**src/rtl/rect_fill.sv**
```systemverilog
// rect_fill: clipped rectangle pixel-plot engine for the VGA adapter, column-major scan.
// Optional RECT_FILL_PAUSE_EN adds a pause input that stalls the scan.
module rect_fill #(
  parameter int SCREEN_W = 160,
  parameter int SCREEN_H = 120,
  parameter int X_W      = 8,
  parameter int Y_W      = 7,
  parameter int COLOUR_W = 3
) (
  input  logic                clk,
  input  logic                rst,
  input  logic                start,
  input  logic [X_W-1:0]      x0,
  input  logic [Y_W-1:0]      y0,
  input  logic [X_W-1:0]      w,
  input  logic [Y_W-1:0]      h,
  input  logic [1:0]          mode,
  input  logic [COLOUR_W-1:0] colour,
`ifdef RECT_FILL_PAUSE_EN
  input  logic                pause,
`endif
  output logic                busy,
  output logic                done,
  output logic [X_W-1:0]      vga_x,
  output logic [Y_W-1:0]      vga_y,
  output logic [COLOUR_W-1:0] vga_colour,
  output logic                vga_plot
);
  typedef enum logic [1:0] {IDLE, FILL, DONE} state_t;
  localparam logic [X_W:0] XS = (X_W+1)'(SCREEN_W);
  localparam logic [Y_W:0] YS = (Y_W+1)'(SCREEN_H);
  state_t state, state_n;
  logic [X_W-1:0] x;
  logic [Y_W-1:0] y, ys;
  logic [X_W:0] xe, xsum, xe_n;
  logic [Y_W:0] ye, ysum, ye_n;
  logic [1:0] md;
  logic [COLOUR_W-1:0] col, pix;
  logic empty, y_wrap, last, stall;
`ifdef RECT_FILL_PAUSE_EN
  assign stall = pause;
`else
  assign stall = 1'b0;
`endif
  // Sums are one bit wider than the coordinates so x0+w cannot wrap before clipping.
  always_comb begin
    xsum = {1'b0, x0} + {1'b0, w};
    ysum = {1'b0, y0} + {1'b0, h};
    xe_n = (xsum > XS) ? XS : xsum;
    ye_n = (ysum > YS) ? YS : ysum;
    empty = (w == '0) || (h == '0) || ({1'b0, x0} >= XS) || ({1'b0, y0} >= YS);
    y_wrap = ({1'b0, y} + 1'b1) >= ye;
    last = y_wrap && (({1'b0, x} + 1'b1) == xe);
  end
  always_comb begin
    state_n = (state == IDLE) ? (start ? (empty ? DONE : FILL) : IDLE) :
              (state == FILL) ? ((last && !stall) ? DONE : FILL) :
              (start ? DONE : IDLE);
  end
  always_comb begin
    busy = state == FILL;
    pix = (md == 2'd0) ? col :
          (md == 2'd1) ? COLOUR_W'(x) :
          (md == 2'd2) ? COLOUR_W'(y) :
          ((x[0] ^ y[0]) ? ~col : col);
  end
  always_ff @(posedge clk) begin
    if (rst) begin
      state      <= IDLE;
      done       <= 1'b0;
      vga_plot   <= 1'b0;
      vga_x      <= '0;
      vga_y      <= '0;
      vga_colour <= '0;
      x          <= '0;
      y          <= '0;
      ys         <= '0;
      xe         <= '0;
      ye         <= '0;
      md         <= '0;
      col        <= '0;
    end else begin
      state    <= state_n;
      done     <= state == DONE;
      vga_plot <= (state == FILL) && !stall;
      if (state == IDLE && start) begin
        x   <= x0;
        y   <= y0;
        ys  <= y0;
        xe  <= xe_n;
        ye  <= ye_n;
        md  <= mode;
        col <= colour;
      end
      if (state == FILL && !stall) begin
        vga_x      <= x;
        vga_y      <= y;
        vga_colour <= pix;
        x          <= y_wrap ? x + 1'b1 : x;
        y          <= y_wrap ? ys : y + 1'b1;
      end
    end
  end
endmodule

```
**config.mk**
```make
export PLATFORM = ihp-sg13g2
export DESIGN_NAME = rect_fill
export DESIGN_NICKNAME = d
export VERILOG_FILES = /design/src/rtl/rect_fill.sv
export SDC_FILE = /design/constraint.sdc
export NUM_CORES = 1
export LEC_CHECK = 0
export CORE_UTILIZATION = 42
export DETAILED_ROUTE_END_ITERATION = 7
export DONT_BUFFER_PORTS = 1
export HOLD_SLACK_MARGIN = 0.02
export PLACE_DENSITY_LB_ADDON = 0.25
export SETUP_SLACK_MARGIN = 0.3
export SLEW_MARGIN = 30
export SYNTH_ARGS = -nofsm -noshare
export SYNTH_HDL_FRONTEND = slang
export SYNTH_SLANG_ARGS = --single-unit
```
**constraint.sdc**
```tcl
create_clock -name clk -period 2.4 [get_ports clk]
set_clock_uncertainty 0.15 [all_clocks]
set_input_delay 0.48 -clock clk [delete_from_list [all_inputs] [get_ports clk]]
set_output_delay 0.48 -clock clk [all_outputs]
set_load 0.02 [all_outputs]
```
**ihp-sg13g2_excerpts/config.mk**
```make
# Some lines of ihp-sg13g2/config.mk
# A value set with ?= is a default, which the design's own settings replace.
export DONT_USE_CELLS += \
sg13g2_lgcp_1 \
sg13g2_sighold \
sg13g2_slgcp_1 \
sg13g2_dfrbp_2
export MIN_ROUTING_LAYER    ?= Metal2
export MAX_ROUTING_LAYER    ?= Metal5
```
**ihp-sg13g2_excerpts/tech.lef**
```lef
# Some lines of ihp-sg13g2/lef/sg13g2_tech.lef
LAYER Metal2
  TYPE ROUTING ;
  DIRECTION VERTICAL ;
  PITCH 0.48 ;
  WIDTH 0.20 ;
END Metal2
LAYER Metal3
  TYPE ROUTING ;
  DIRECTION HORIZONTAL ;
  PITCH 0.42 ;
  WIDTH 0.20 ;
END Metal3
LAYER Metal4
  TYPE ROUTING ;
  DIRECTION VERTICAL ;
  PITCH 0.48 ;
  WIDTH 0.20 ;
END Metal4
LAYER Metal5
  TYPE ROUTING ;
  DIRECTION HORIZONTAL ;
  PITCH 0.42 ;
  WIDTH 0.20 ;
END Metal5
# Some lines of ihp-sg13g2/lef/sg13g2_stdcell.lef
SITE CoreSite
  CLASS CORE ;
  SIZE 0.48 BY 3.78 ;
END CoreSite
```
**ihp-sg13g2_excerpts/setRC.tcl**
```tcl
# Some lines of ihp-sg13g2/setRC.tcl
# kohm/um and pF/um, for estimates until the routed wires are extracted.
set_layer_rc -layer Metal2 -resistance 2.53519E-03 -capacitance 1.69121E-04
set_layer_rc -layer Metal3 -resistance 1.54329E-03 -capacitance 1.82832E-04
set_layer_rc -layer Metal4 -resistance 6.31424E-04 -capacitance 1.66454E-04
set_layer_rc -layer Metal5 -resistance 6.84051E-04 -capacitance 8.57431E-05
set_wire_rc -signal -resistance 2.07259E-03 -capacitance 1.73072E-04
set_wire_rc -clock -resistance 2.48603E-03 -capacitance 1.44812E-04
```
**ihp-sg13g2_excerpts/cells.lib**
```liberty
/* Parts of the Liberty data used for synthesis and timing (excerpt, values as in the source). It
   holds, for a selection of cell families, the type with the most instances after synthesis (run
   1). It also covers part of the worst setup path after layout (run 1). Delay tables are given for
   some arcs of that path, cut to the rows and columns near its slews and loads. Where several
   tables fit an arc's edges, the slowest sets its delay; tables that set no delay on this path are
   left out. Further tables are examples, with their first few index points only. Other cells,
   attributes and tables are omitted. */
/* ihp-sg13g2/lib/sg13g2_stdcell_typ_1p20V_25C.lib */
library (sg13g2_stdcell_typ_1p20V_25C) {
  delay_model : table_lookup;
  capacitive_load_unit (1,pf);
  leakage_power_unit : "1pW";
  time_unit : "1ns";
  voltage_unit : "1V";
  input_threshold_pct_fall : 50;
  input_threshold_pct_rise : 50;
  nom_temperature : 25;
  nom_voltage : 1.2;
  output_threshold_pct_fall : 50;
  output_threshold_pct_rise : 50;
  slew_lower_threshold_pct_fall : 20;
  slew_lower_threshold_pct_rise : 20;
  slew_upper_threshold_pct_fall : 80;
  slew_upper_threshold_pct_rise : 80;
  operating_conditions (sg13g2_stdcell_typ_1p20V_25C) {
    process : 1;
    temperature : 25;
    voltage : 1.2;
  }
  lu_table_template (TIMING_DELAY_7x7ds1) {
    variable_1 : input_net_transition;
    variable_2 : total_output_net_capacitance;
  }
  power_lut_template (passive_POWER_7x1ds1) {
    variable_1 : input_transition_time;
  }
  cell (sg13g2_a21oi_1) {
    area : 9.072;
    cell_leakage_power : 114.477;
    pin (Y) {
      direction : "output";
      function : "!((A1*A2)+B1)";
      max_capacitance : 0.3;
    }
    pin (A1) {
      direction : "input";
      capacitance : 0.00301392;
      rise_capacitance : 0.00298592;
      fall_capacitance : 0.00304192;
    }
    pin (A2) {
      direction : "input";
      capacitance : 0.00304949;
      rise_capacitance : 0.00309582;
      fall_capacitance : 0.00300316;
    }
    pin (B1) {
      direction : "input";
      capacitance : 0.00287829;
      rise_capacitance : 0.0029488;
      fall_capacitance : 0.00280779;
    }
  }
  cell (sg13g2_a221oi_1) {
    area : 14.5152;
    pin (Y) {
      direction : "output";
      function : "!((A1*A2)+(B1*B2)+C1)";
      max_capacitance : 0.3;
      timing () {
        related_pin : "A1";
        timing_sense : negative_unate;
        timing_type : combinational;
        when : "(A2 * !B1 * !B2 * !C1)";
        cell_fall (TIMING_DELAY_7x7ds1) {
          index_1 ("0.0186, 0.0966, 0.174");
          index_2 ("0.001, 0.0234");
          values ( \
            "0.0513112, 0.151401", \
            "0.0874307, 0.193523", \
            "0.111719, 0.232021" \
          );
        }
      }
    }
    pin (A1) {
      direction : "input";
      capacitance : 0.00296655;
      rise_capacitance : 0.00294125;
      fall_capacitance : 0.00299185;
    }
    pin (A2) {
      direction : "input";
      capacitance : 0.00300247;
      rise_capacitance : 0.00305076;
      fall_capacitance : 0.00295419;
    }
    pin (B1) {
      direction : "input";
      capacitance : 0.00292453;
      rise_capacitance : 0.00291621;
      fall_capacitance : 0.00293285;
    }
    pin (B2) {
      direction : "input";
      capacitance : 0.00302059;
      rise_capacitance : 0.00308525;
      fall_capacitance : 0.00295594;
    }
    pin (C1) {
      direction : "input";
      capacitance : 0.0028559;
      rise_capacitance : 0.00293337;
      fall_capacitance : 0.00277843;
    }
  }
  cell (sg13g2_dfrbpq_1) {
    area : 48.9888;
    cell_leakage_power : 510.516;
    pin (Q) {
      direction : "output";
      function : "IQ";
      max_capacitance : 0.3;
      timing () {
        related_pin : "CLK";
        timing_sense : non_unate;
        timing_type : rising_edge;
        cell_rise (TIMING_DELAY_7x7ds1) {
          index_1 ("0.0186, 0.0966");
          index_2 ("0.0234, 0.039, 0.0648");
          values ( \
            "0.221556, 0.264872, 0.336742", \
            "0.259702, 0.303134, 0.374646" \
          );
        }
      }
    }
    pin (CLK) {
      direction : "input";
      capacitance : 0.00276968;
      rise_capacitance : 0.00296935;
      fall_capacitance : 0.00253673;
      internal_power () {
        rise_power (passive_POWER_7x1ds1) {
          index_1 ("0.0186, 0.0966");
          values ( \
            "0.0110468, 0.0106605" \
          );
        }
      }
    }
    pin (D) {
      direction : "input";
      capacitance : 0.00141962;
      rise_capacitance : 0.00140953;
      fall_capacitance : 0.00142972;
    }
    pin (RESET_B) {
      direction : "input";
      capacitance : 0.00508666;
      rise_capacitance : 0.00509659;
      fall_capacitance : 0.00507838;
    }
    ff (IQ,IQN) {
      clear : "RESET_B'";
      clocked_on : "CLK";
      next_state : "D";
    }
  }
  cell (sg13g2_nand2_1) {
    area : 7.2576;
    cell_leakage_power : 81.2456;
    pin (Y) {
      direction : "output";
      function : "!(A*B)";
      max_capacitance : 0.3;
    }
    pin (A) {
      direction : "input";
      capacitance : 0.00288593;
      rise_capacitance : 0.00292764;
      fall_capacitance : 0.00284422;
    }
    pin (B) {
      direction : "input";
      capacitance : 0.00297812;
      rise_capacitance : 0.00309603;
      fall_capacitance : 0.0028602;
    }
  }
  cell (sg13g2_nor2_1) {
    area : 7.2576;
    cell_leakage_power : 82.9235;
    pin (Y) {
      direction : "output";
      function : "!(A+B)";
      max_capacitance : 0.3;
      timing () {
        related_pin : "B";
        timing_sense : negative_unate;
        timing_type : combinational;
        cell_rise (TIMING_DELAY_7x7ds1) {
          index_1 ("0.0186, 0.0966, 0.174");
          index_2 ("0.001, 0.0234");
          values ( \
            "0.0354437, 0.167884", \
            "0.0583183, 0.203188", \
            "0.0706742, 0.236449" \
          );
        }
      }
    }
    pin (A) {
      direction : "input";
      capacitance : 0.00304068;
      rise_capacitance : 0.00301218;
      fall_capacitance : 0.00306918;
    }
    pin (B) {
      direction : "input";
      capacitance : 0.00291906;
      rise_capacitance : 0.00299277;
      fall_capacitance : 0.00284534;
    }
  }
  cell (sg13g2_o21ai_1) {
    area : 9.072;
    cell_leakage_power : 126.64;
    pin (Y) {
      direction : "output";
      function : "!((A1+A2)*B1)";
      max_capacitance : 0.3;
      timing () {
        related_pin : "A2";
        timing_sense : negative_unate;
        timing_type : combinational;
        cell_rise (TIMING_DELAY_7x7ds1) {
          index_1 ("0.0186, 0.0966");
          index_2 ("0.001, 0.0234");
          values ( \
            "0.0584838, 0.216364", \
            "0.0878974, 0.251992" \
          );
        }
      }
    }
    pin (A1) {
      direction : "input";
      capacitance : 0.00337155;
      rise_capacitance : 0.00346418;
      fall_capacitance : 0.00327892;
    }
    pin (A2) {
      direction : "input";
      capacitance : 0.0033406;
      rise_capacitance : 0.00352754;
      fall_capacitance : 0.00315366;
    }
    pin (B1) {
      direction : "input";
      capacitance : 0.00320963;
      rise_capacitance : 0.00329962;
      fall_capacitance : 0.00311964;
    }
  }
}
```
# [Cells and area after synthesis (run 1), for the excerpt's cell types]
[synth_cells_by_type] cell="nand2_1" n=100 area_um2=725.8
[synth_cells_by_type] cell="a21oi_1" n=68 area_um2=616.9
[synth_cells_by_type] cell="dfrbpq_1" n=64 area_um2=3135.3
[synth_cells_by_type] cell="o21ai_1" n=59 area_um2=535.2
[synth_cells_by_type] cell="nor2_1" n=43 area_um2=312.1
[synth_cells_by_type] cell="a221oi_1" n=20 area_um2=290.3
[synth_cells_by_type] cell="other types (33)" n=312 area_um2=3416.1
[synth_cells_by_type] cell="all cells" n=666 area_um2=9031.7

# [Cell delays on the worst setup path of the routed design (run 1)]
# With extracted wires. A load is pins plus wire; the timer also models wire resistance, so a delay can differ from the table's value at that load.
[layout_path_start] path_type="reg-to-reg" launch_clk_at_ns=0.2870
[layout_path_arcs] cell="dfrbpq_1" arc="CLK->Q" edge_in_out="rise->rise" input_wire_delay_ns=0.0000 in_slew_ns=0.0256 output_load_pF=0.0286 cell_delay_ns=0.2391
[layout_path_arcs] cell="a21oi_1" arc="A2->Y" edge_in_out="rise->fall" input_wire_delay_ns=0.0004 in_slew_ns=0.1216 output_load_pF=0.0038 cell_delay_ns=0.0923
[layout_path_arcs] cell="o21ai_1" arc="A2->Y" edge_in_out="fall->rise" input_wire_delay_ns=0.0000 in_slew_ns=0.0598 output_load_pF=0.0085 cell_delay_ns=0.1282
[layout_path_arcs] cell="a221oi_1" arc="A1->Y" edge_in_out="rise->fall" input_wire_delay_ns=0.0001 in_slew_ns=0.1195 output_load_pF=0.0032 cell_delay_ns=0.1057
[layout_path_arcs] cell="buf_2" arc="A->X" edge_in_out="fall->fall" input_wire_delay_ns=0.0000 in_slew_ns=0.0830 output_load_pF=0.0217 cell_delay_ns=0.1191
[layout_path_arcs] cell="nor2_1" arc="B->Y" edge_in_out="fall->rise" input_wire_delay_ns=0.0003 in_slew_ns=0.0464 output_load_pF=0.0163 cell_delay_ns=0.1371
[layout_path_arcs] cell="or3_1" arc="A->X" edge_in_out="rise->rise" input_wire_delay_ns=0.0002 in_slew_ns=0.1558 output_load_pF=0.0096 cell_delay_ns=0.1529
[layout_path_arcs] cell="nand4_1" arc="D->Y" edge_in_out="rise->fall" input_wire_delay_ns=0.0001 in_slew_ns=0.0516 output_load_pF=0.0071 cell_delay_ns=0.1423
[layout_path_arcs] cell="buf_2" arc="A->X" edge_in_out="fall->fall" input_wire_delay_ns=0.0001 in_slew_ns=0.1284 output_load_pF=0.0190 cell_delay_ns=0.1318
[layout_path_arcs] cell="a21oi_2" arc="A1->Y" edge_in_out="fall->rise" input_wire_delay_ns=0.0005 in_slew_ns=0.0438 output_load_pF=0.0304 cell_delay_ns=0.1394
[layout_path_arcs] cell="buf_8" arc="A->X" edge_in_out="rise->rise" input_wire_delay_ns=0.0002 in_slew_ns=0.1598 output_load_pF=0.0231 cell_delay_ns=0.1227
[layout_path_arcs] cell="nor4_1" arc="C->Y" edge_in_out="rise->fall" input_wire_delay_ns=0.0002 in_slew_ns=0.0312 output_load_pF=0.0056 cell_delay_ns=0.0452
[layout_path_arcs] cell="nor4_1" arc="C->Y" edge_in_out="fall->rise" input_wire_delay_ns=0.0001 in_slew_ns=0.0561 output_load_pF=0.0045 cell_delay_ns=0.1506
[layout_capture] t_arrival_ns=1.9957 required_ns=2.3845 slack_ns=0.3888

==> results of run 1 <==
[how the worst max path moves through the flow]
stage	startpoint	endpoint	slack, ps	cells after the start
after floorplan	y0[1]	ye[5]	310	11
after global placement	y0[1]	ye[4]	290	9
after detailed placement	y0[1]	ye[4]	250	9
after CTS	y[1]	y[1]	300	10
after global routing	y[2]	y[5]	280	12
final	ye[2]	y[1]	390	12
[cells in the final DEF, fill, tap and decap left out, drive strengths merged]
cell type,count
mux4,1
a21o,14
a221oi,20
buf,68
o21ai,59
xor2,9
nor4,17
or4,2
mux2,4
nor2b,14
xnor2,26
nand3,20
or3,5
a21oi,72
nor2,44
dfrbpq,64
nand3b,7
and3,5
tiehi,64
and4,3
inv,24
nand2,101
and2,14
or2,8
nand2b,18
nor3,24
a22oi,11
nand4,11
[through the flow]
step | instance area [um^2] | instances | utilization | power, mW
floorplan | 9490 | 729 | - | 2.06
detailed placement | 9000 | 699 | 0.429 | 2.11
finish | 9880 | 729 | 0.471 | 3.50
global placement | 9000 | 699 | 0.429 | 2.11
CTS | 9750 | 716 | 0.465 | 3.50
global route | 9880 | 729 | 0.471 | 3.63
[routing by layer]
layer,wire length (um),vias to the layer above
Metal1,-,2412
Metal3,9310,142
Metal5,0,-
Metal2,9050,2111
Metal4,671,0
[power by group]
group | switching, mW | internal (mW)
registers | 0.0718 | 1.55
clock network | 0.376 | 0.995
logic | 0.304 | 0.201
total | 0.752 | 2.74
[cells by family after synthesis]
kind of cell | count (synthesis)
AO/OA/AOI/OAI | 176
AND/OR/NAND/NOR | 293
other | 1
XOR/XNOR | 35
multiplexers | 5
buffers and inverters | 92
flip-flops | 64
[worst reg2reg max path: stages (launching register included)]
cell      delay (ps)
dfrbpq_1         240
a21oi_1           90
o21ai_1          130
a221oi_1         110
buf_2            120
nor2_1           140
or3_1            150
nand4_1          140
buf_2            130
a21oi_2          140
buf_8            120
nor4_1            50
nor4_1           150
[sequential cells by signal, indices dropped and copies added (netlist names)]
register	count
col	3
vga_colour	3
x	8
ys	7
state	2
vga_y	7
ye	7
xe	8
vga_x	8
y	7
md	2
vga_plot	1
done	1
[cell usage after synthesis (all sizes together)]
cell / count
or3: 5
or4: 2
dlygate4sd2: 1
nand4: 11
xor2: 9
a22oi: 11
and3: 5
tiehi: 1
nand2: 101
a21o: 14
dfrbpq: 64
inv: 24
nand3: 20
xnor2: 26
a221oi: 20
nand3b: 7
and4: 3
nor4: 17
and2: 14
a21oi: 72
nand2b: 18
nor2b: 14
mux2: 4
mux4: 1
o21ai: 59
nor2: 44
or2: 8
buf: 67
nor3: 24
[area by class of cell]
| type | count | area share |
|---|---|---|
| flip-flops and latches | 64 | 0.317 |
| clock buffers | 17 | 0.0758 |
| inverters | 24 | 0.0134 |
| multi-input cells | 509 | 0.505 |
| repair buffers | 51 | 0.0411 |
| tie cells | 64 | 0.0470 |
[repair_timing]
| item | 4_1_cts | 5_1_grt |
|---|---|---|
| setup endpoints to repair | 0 | 16 |
| gates resized for setup | 0 | 7 |
| setup buffers | 0 | 13 |
==> impl_results.md, run 1 <==
* Vias in the first global route at 4,659
* Top Ports at 59
* Synth Warn # at 1
* First-pass GRT wire length at 30,100 um
* CTS sink count at 64
* Final-report max-slew violation count at 0
* Pre-CTS worst setup slack at between 200 and 250 ps
* Drt pass-1 iters at 4
* Final WL at about 19,000 um
* Worst skew pair latency at between 200 and 300 ps
* Critical-path cell list: a21oi_1 > o21ai_1 > a221oi_1 > buf_2 > nor2_1 > or3_1 > nand4_1 > buf_2 > a21oi_2 > buf_8 > nor4_1 > nor4_1
* GR Layer Usage Metal2 at 0.183
* Post-synth top area cell: dfrbpq_1
* Hold Path End: ys[2]
* Final hold vios at 0
* CP top delay family: simple AND/OR/NAND/NOR gates
* Die footprint at 33,000 um^2
* Grt Metal4 use at 0.00109
* Initial antenna violation count at 0
* Startpoint type of the worst setup path: flop
* Post-synthesis mux area share at 0.0123
* Post-detail-place hpwl at 15,000 um
* Worst VDD drop at 19.5 mV
* Chip width at 182 um
* Initial Utilization at 0.431
* Worst-path clk slew at 30 ps
* Multi-input gate area at 4990 um^2
* Layout cell share with drive strength beyond 1 at 0.0604
* Final #Nets at 769
* Reg area at about 3100 um^2
* Synth Area per Inst at 13.6 um^2
* Synth top area share at 0.347
* Mapped Area at 9030 um^2
* Area grow syn2layout at 9.40%
* Leak at 735 nW
* H-tree levels at 4
* Number of hold buffers added after cts at 0
* Slowest CP cell: dfrbpq_1
* TritonCTS clock tree: done
* Post-DRT Antenna Nets at 0
* Final period utilization at 0.838
* Setup CP Type: reg2reg
* Worst Max-Slew Pin Slew at 250 ps
* Min-delay src: rst
* Fmax at 497 MHz
* R2r endpoint: y[1]
* Via density at 6.40
* Rows at 38
* Worst min-delay path class: in2reg
* Total grt overflow at 0
* Tapcells at 0
* Max incr delay on CP at 240 ps
* Max_cap viols at 0
* Failing checks: fanout limit
* Cell count after synthesis at 666
* Synth top area cells: dfrbpq_1 35%, nand2_1 8.0%, a21oi_1 6.8%
* Die height at between 150 and 200 um
* Wire length per cell at 26.1 um
* Fill cell count at between 1,000 and 1,500
* I/O Buffers at 0
* Gr busiest metal: Metal2
* Max Root-Sink Buffers at 2
* Crit path required time at 2380 ps
* Max-fanout violation count at 1
* RR Startpoint: ye[2]
* Metal3 GRT Util at 0.136
* Setup TNS at 0 ps
* Largest net degree at the start of global routing at 58
* CTS Root Buffer Type: buf_8
* Largest family of logic cells by synthesized area: simple AND/OR/NAND/NOR gates
* CP Max Fanout at 5
* Residual DRC at 0
* Ant diodes at 0
* Min Tclk post-route at roughly 2000 ps
* Synth Register Bits at 64
* Via Count at around 4,700
* Final setup violation count at 0
* Starting DRC count in detailed routing at 309
* RSZ-0062 raised after global routing: yes
* CTS Buf Count at 17
* Flop2flop setup slack at 390 ps
* PD cells at 354 nW/um^2
* Core area at between 20,000 and 25,000 um^2
* Total GRT Usage at 0.0786
* Worst Path Arrival at about 2000 ps
* Outcome: complete, but fails checks
* R2R cell count at 12
* Area fraction in compound gates after synthesis at 0.199
* Share of the yosys chip area belonging to registers at 0.347
* Max_slew headroom at 0.900
* Post-synthesis xor/xnor area fraction at 0.0563
* Crit. End Element: flop
* Simple-gate area share of the yosys netlist at 0.284
* Worst Slack Setup Final at a little under 400 ps
* Hold Path Depth at 1
* Bufs and invs on worst path at 3
* Synth cell types at 39
* Final hold slack at 99.3 ps
* Routability cong. at 0.528
(Power assumes the default switching activity.)
==> inputs of run 2 (changes only) <==
==> constraint.sdc (replaced) <==
create_clock -name clk -period 1.92 [get_ports clk]
set_clock_uncertainty 0.15 [all_clocks]
set_input_delay 0.384 -clock clk [delete_from_list [all_inputs] [get_ports clk]]
set_output_delay 0.384 -clock clk [all_outputs]
set_load 0.02 [all_outputs]
==> impl_results.md, run 2 (same netlist as run 1, synthesis figures left out) <==
* Final-report max-slew violation count at 0
* Max_cap viols at 0
* Final period utilization at 0.989
* H-tree levels at 4
* Final setup violation count at 0
* Rows at 38
* Post-detail-place hpwl at 15,200 um
* Min-delay src: rst
* Chip width at 182 um
* Die height at about 180 um
* Leak at around 700 nW
* Commonest non-fill, non-tap cell in the layout: nand2_1
* Startpoint type of the worst setup path: flop
* Top flop regs: vga_x x8, x x8, xe x8
* Flop2flop setup slack at 20 ps
* Worst setup startpoint: y[1]
* Outcome: complete, but fails checks
* Setup TNS at 0 ps
* Worst min-delay path class: in2reg
* Core area at 21,000 um^2
* Final WL at ~20,000 um
* Drt pass-1 iters at 5
* Total GRT Usage at 0.0828
* Fmax at 526 MHz
* Hold Path Depth at 1
* Via density at 6.31
* Residual DRC at 0
* Worst-path clk slew at 30 ps
* PD cells at approximately 420 nW/um^2
* Initial antenna violation count at 0
* Routability cong. at a little over 0.5
* Worst Slack Setup Final at a little over 20 ps
* Most frequent cells in the layout: 95 x nand2_1, 75 x buf_1, 64 x tiehi, 60 x dfrbpq_1, 59 x o21ai_1
* CTS Buf Count at 17
* First-pass GRT wire length at 31,400 um
* Starting DRC count in detailed routing at 332
* RSZ-0062 raised after global routing: yes
* Setup CP Type: reg2reg
* Most used cell, CP: o21ai_1
* Via Count at 4,953
* Final #Nets at 825
* Final core occ at 0.513
* Layout cell share with drive strength beyond 1 at 0.132
* Wire length per cell at between 20 and 30 um
* Area grow syn2layout at 19.1%
* I/O Buffers at 0
* RR Startpoint: y[1]
* Die footprint at 33,000 um^2
* R2r endpoint: y[5]
* Fill cell count at between 1,000 and 1,500
* Total power at 4.56 mW
* Crit. End Element: flop
* Worst Max-Slew Pin Slew at 272 ps
* Initial Utilization at 0.431
* Crit path required time at 1910 ps
* Max incr delay on CP at 210 ps
* Max_slew headroom at 0.891
* Worst Path Arrival at 1890 ps
* Failing checks: fanout limit
* Max Root-Sink Buffers at 2
* Top Ports at 59
* Max-fanout violation count at 1
* Slowest CP cell: dfrbpq_2
* TritonCTS clock tree: done
* CP Max Fanout at 8
* R2R cell count at 12
* Worst skew pair latency at just under 300 ps
* Tapcells at 0
* Ant diodes at 0
* Post-DRT Antenna Nets at 0
* Final hold vios at 0
* Vias in the first global route at approximately 4,700
* Hold Path End: ys[6]
* CTS Root Buffer Type: buf_8
* Pre-CTS worst setup slack at -85.7 ps
* Worst VDD drop at 23.1 mV
* CTS sink count at 64
* Critical-path cell list: o21ai_1 > o21ai_1 > a221oi_1 > buf_2 > o21ai_1 > a21oi_2 > a22oi_1 > buf_1 > nor2_2 > buf_8 > nand3_1 > a221oi_1
* Largest net degree at the start of global routing at 42
* Total grt overflow at 0
* Min Tclk post-route at between 1500 and 2000 ps
run 2: changes by cell type in the layout (fill, tap and decap cells not counted), moves of 5 or more:
cell / before / now
buf_2: 11 / 17
nor3_1: 22 / 15
nor3_2: 2 / 9
dlygate4sd3_1: 0 / 5
nor4_2: 1 / 10
a21oi_2: 4 / 19
nand2_1: 100 / 95
a21oi_1: 68 / 53
buf_8: 2 / 10
nand2_2: 1 / 6
nor4_1: 16 / 7
buf_1: 39 / 75
run 2: timing repair:
item	CTS	global route
endpoints found under the setup margin	24	24
setup buffers	15	19
endpoints found under the hold margin	5	0
pin swaps	16	25
hold buffers	5	0
resized for setup	20	32
run 2: final cells by class:
type                       count  area, um^2  area share
multi-input combinational    509        5260       0.489
clock buffer                  17         749      0.0697
timing repair buffer         107        1010      0.0936
inverter                      24         132      0.0123
sequential                    64        3140       0.292
tie                           64         464      0.0432
run 2: where the power goes:
group / switching [mW] / internal (mW)
Clock: 0.479 / 1.24
Combinational: 0.460 / 0.362
Sequential: 0.0787 / 1.94
Total: 1.02 / 3.54
run 2: through the flow:
step / std cells / hold WS [ps] / area (um^2)
2_1_floorplan: 729 / 120 / 9710
3_3_place_gp: 729 / 133 / 9370
3_5_place_dp: 729 / 138 / 9370
4_1_cts: 766 / 33.8 / 10400
5_1_grt: 785 / 21.5 / 10800
6_report: 785 / 9.25 / 10800
run 2: worst max-delay path by stage:
stage / endpoint / cells after the start
4_1_cts: x[6] / 11
3_5_place_dp: ye[5] / 10
5_1_grt: y[5] / 12
3_3_place_gp: ye[5] / 10
6_report: y[5] / 12
2_1_floorplan: ye[5] / 11
run 2: worst max-delay path: cells and delay by family (launching register included):
kind	cells	cell delay, ps
AOI/OAI and AO/OA	7	790
and+or+nand+nor	2	210
buffers and inverters	3	370
DFF	1	210
run 2: layer usage:
metal   wire length (um)  share of wire  global-route usage
Metal2             10200           0.50               0.205
Metal3              9100           0.45               0.133
Metal4              1020          0.050             0.00123
Metal5                11        0.00054                   0
==> inputs of run 3 (changes only) <==
--- a/config.mk
+++ b/config.mk
@@ -5,10 +5,11 @@
 export SDC_FILE = /design/constraint.sdc
 export NUM_CORES = 1
 export LEC_CHECK = 0
-export CORE_UTILIZATION = 42
+export ABC_CLOCK_PERIOD_IN_PS = 1920
+export CORE_UTILIZATION = 45
 export DETAILED_ROUTE_END_ITERATION = 7
 export DONT_BUFFER_PORTS = 1
-export HOLD_SLACK_MARGIN = 0.02
+export HOLD_SLACK_MARGIN = 0.08
 export PLACE_DENSITY_LB_ADDON = 0.25
 export SETUP_SLACK_MARGIN = 0.3
 export SLEW_MARGIN = 30
==> impl_results.md, run 3 (same netlist as run 1, synthesis figures left out) <==
* Outcome: complete, but fails checks
* Failing checks: fanout limit, setup timing
* First-pass GRT wire length at 31,100 um
* Core area at about 20,000 um^2
* Hold Path Depth at 3
* Startpoint type of the worst setup path: flop
* Wire length per cell at approximately 25 um
* Leak at roughly 610 nW
* Crit path required time at 1920 ps
* Worst-path clk slew at 30 ps
* Chip width at 177 um
* Ant diodes at 0
* Setup CP Type: reg2reg
* Min Tclk post-route at 1940 ps
* Pre-CTS worst setup slack at -84.7 ps
* Final WL at 20,400 um
* Via density at 6.19
* Vias in the first global route at 4,808
* Worst VDD drop at 14.6 mV
* Hold Path End: x[3]
* Setup TNS at -17.8 ps
* Largest net degree at the start of global routing at 58
* Worst Max-Slew Pin Slew at around 640 ps
* RR Startpoint: y[1]
* Commonest non-fill, non-tap cell in the layout: nand2_1
* Max-fanout violation count at 3
* Grt Metal4 use at 0.000291
* Metal3 GRT Util at 0.138
* Fill cell count at about 1,100
* Area grow syn2layout at 22.8%
* Max_slew headroom at 0.744
* CP Max Fanout at 7
* CTS sink count at 64
* Final-report max-slew violation count at 0
* Fmax at 516 MHz
* Routability cong. at between 0.5 and 0.6
* Starting DRC count in detailed routing at 369
* Die height at 177 um
* Crit. End Element: flop
* Total grt overflow at 0
* Initial antenna violation count at 0
* Layout cell share with drive strength beyond 1 at 0.136
* Worst skew pair latency at around 290 ps
* Final #Nets at 848
* R2r endpoint: x[1]
* Flop2flop setup slack at -20 ps
* Rows at 37
* Worst Slack Setup Final at -16.8 ps
* Max Root-Sink Buffers at 2
* Min-delay src: rst
* Initial Utilization at 0.458
* Drt pass-1 iters at 4
* Top flop regs: vga_x x8, x x8, xe x8
* Final setup violation count at 3
* Worst Path Arrival at around 1900 ps
* Max_cap viols at 0
* Worst min-delay path class: in2reg
* Top Ports at 59
* GR Layer Usage Metal2 at 0.213
* Final period utilization at 1.01
* CTS Buf Count at 17
* Total GRT Usage at 0.0860
* H-tree levels at 4
* Total power at 4.60 mW
* Via Count at approximately 5,000
* RSZ-0062 raised after global routing: yes
* Post-DRT Antenna Nets at 0
* Most frequent cells in the layout: 96 x nand2_1, 83 x buf_1, 64 x tiehi, 59 x o21ai_1, 59 x dfrbpq_1
* R2R cell count at 12
* CTS Root Buffer Type: buf_8
* Die footprint at 31,200 um^2
* TritonCTS clock tree: done
* PD cells at 415 nW/um^2
* Gr busiest metal: Metal2
* Tapcells at 0
* Residual DRC at 0
* Final hold vios at 0
* I/O Buffers at 0
* Post-detail-place hpwl at 14,800 um
-- run 3: worst max path at each step --
| stage | startpoint | endpoint | slack [ps] | cells after the start |
|---|---|---|---|---|
| 6_report | y[1] | x[1] | -20 | 12 |
| 5_1_grt | ye[1] | x[7] | -160 | 15 |
| 4_1_cts | y[1] | x[2] | 70 | 12 |
| 3_5_place_dp | y0[1] | ye[4] | -80 | 10 |
| 3_3_place_gp | y0[1] | ye[5] | -40 | 10 |
| 2_1_floorplan | y0[1] | ye[5] | -40 | 11 |
-- run 3: layer usage --
layer	routed length [um]	up-vias
Metal5	3	-
Metal4	955	2
Metal3	9340	181
Metal2	10100	2254
Metal1	-	2568
-- run 3: worst max-delay path, cell delays in order, from the launching register on --
cell	delay [ps]
dfrbpq_2	200
buf_2	90
buf_8	80
and2_2	120
nand3_1	90
buf_4	110
nor2_2	90
or3_1	120
nand4_1	200
a21o_2	220
buf_1	100
a21oi_2	120
a221oi_1	120
-- run 3: final cells by class --
class | count | area, um^2 | share of cell area
tie | 64 | 464 | 0.0419
sequential | 64 | 3140 | 0.283
multi-input combinational | 509 | 5300 | 0.478
clock buffer | 17 | 749 | 0.0676
inverter | 24 | 132 | 0.0119
timing repair buffer | 130 | 1300 | 0.118
-- run 3: power breakdown --
group | internal (mW) | switching [mW]
Sequential | 1.94 | 0.0776
Combinational | 0.390 | 0.471
Clock | 1.24 | 0.478
Total | 3.57 | 1.03
-- run 3: through the flow --
| step | utilization | instance area [um^2] | hold WS, ps | cells |
|---|---|---|---|---|
| finish | 0.562 | 11100 | 77.2 | 808 |
| global route | 0.562 | 11100 | 81.7 | 808 |
| CTS | 0.539 | 10600 | 18.0 | 787 |
| detailed placement | 0.475 | 9370 | 138 | 731 |
| global placement | 0.475 | 9370 | 134 | 731 |
| floorplan | - | 9710 | 120 | 729 |
-- run 3: repair_timing --
action	4_1_cts	5_1_grt
endpoints found under the hold margin	43	25
hold buffers	10	9
setup buffers	29	12
pin swaps	23	34
endpoints found under the setup margin	23	30
resized for setup	29	30
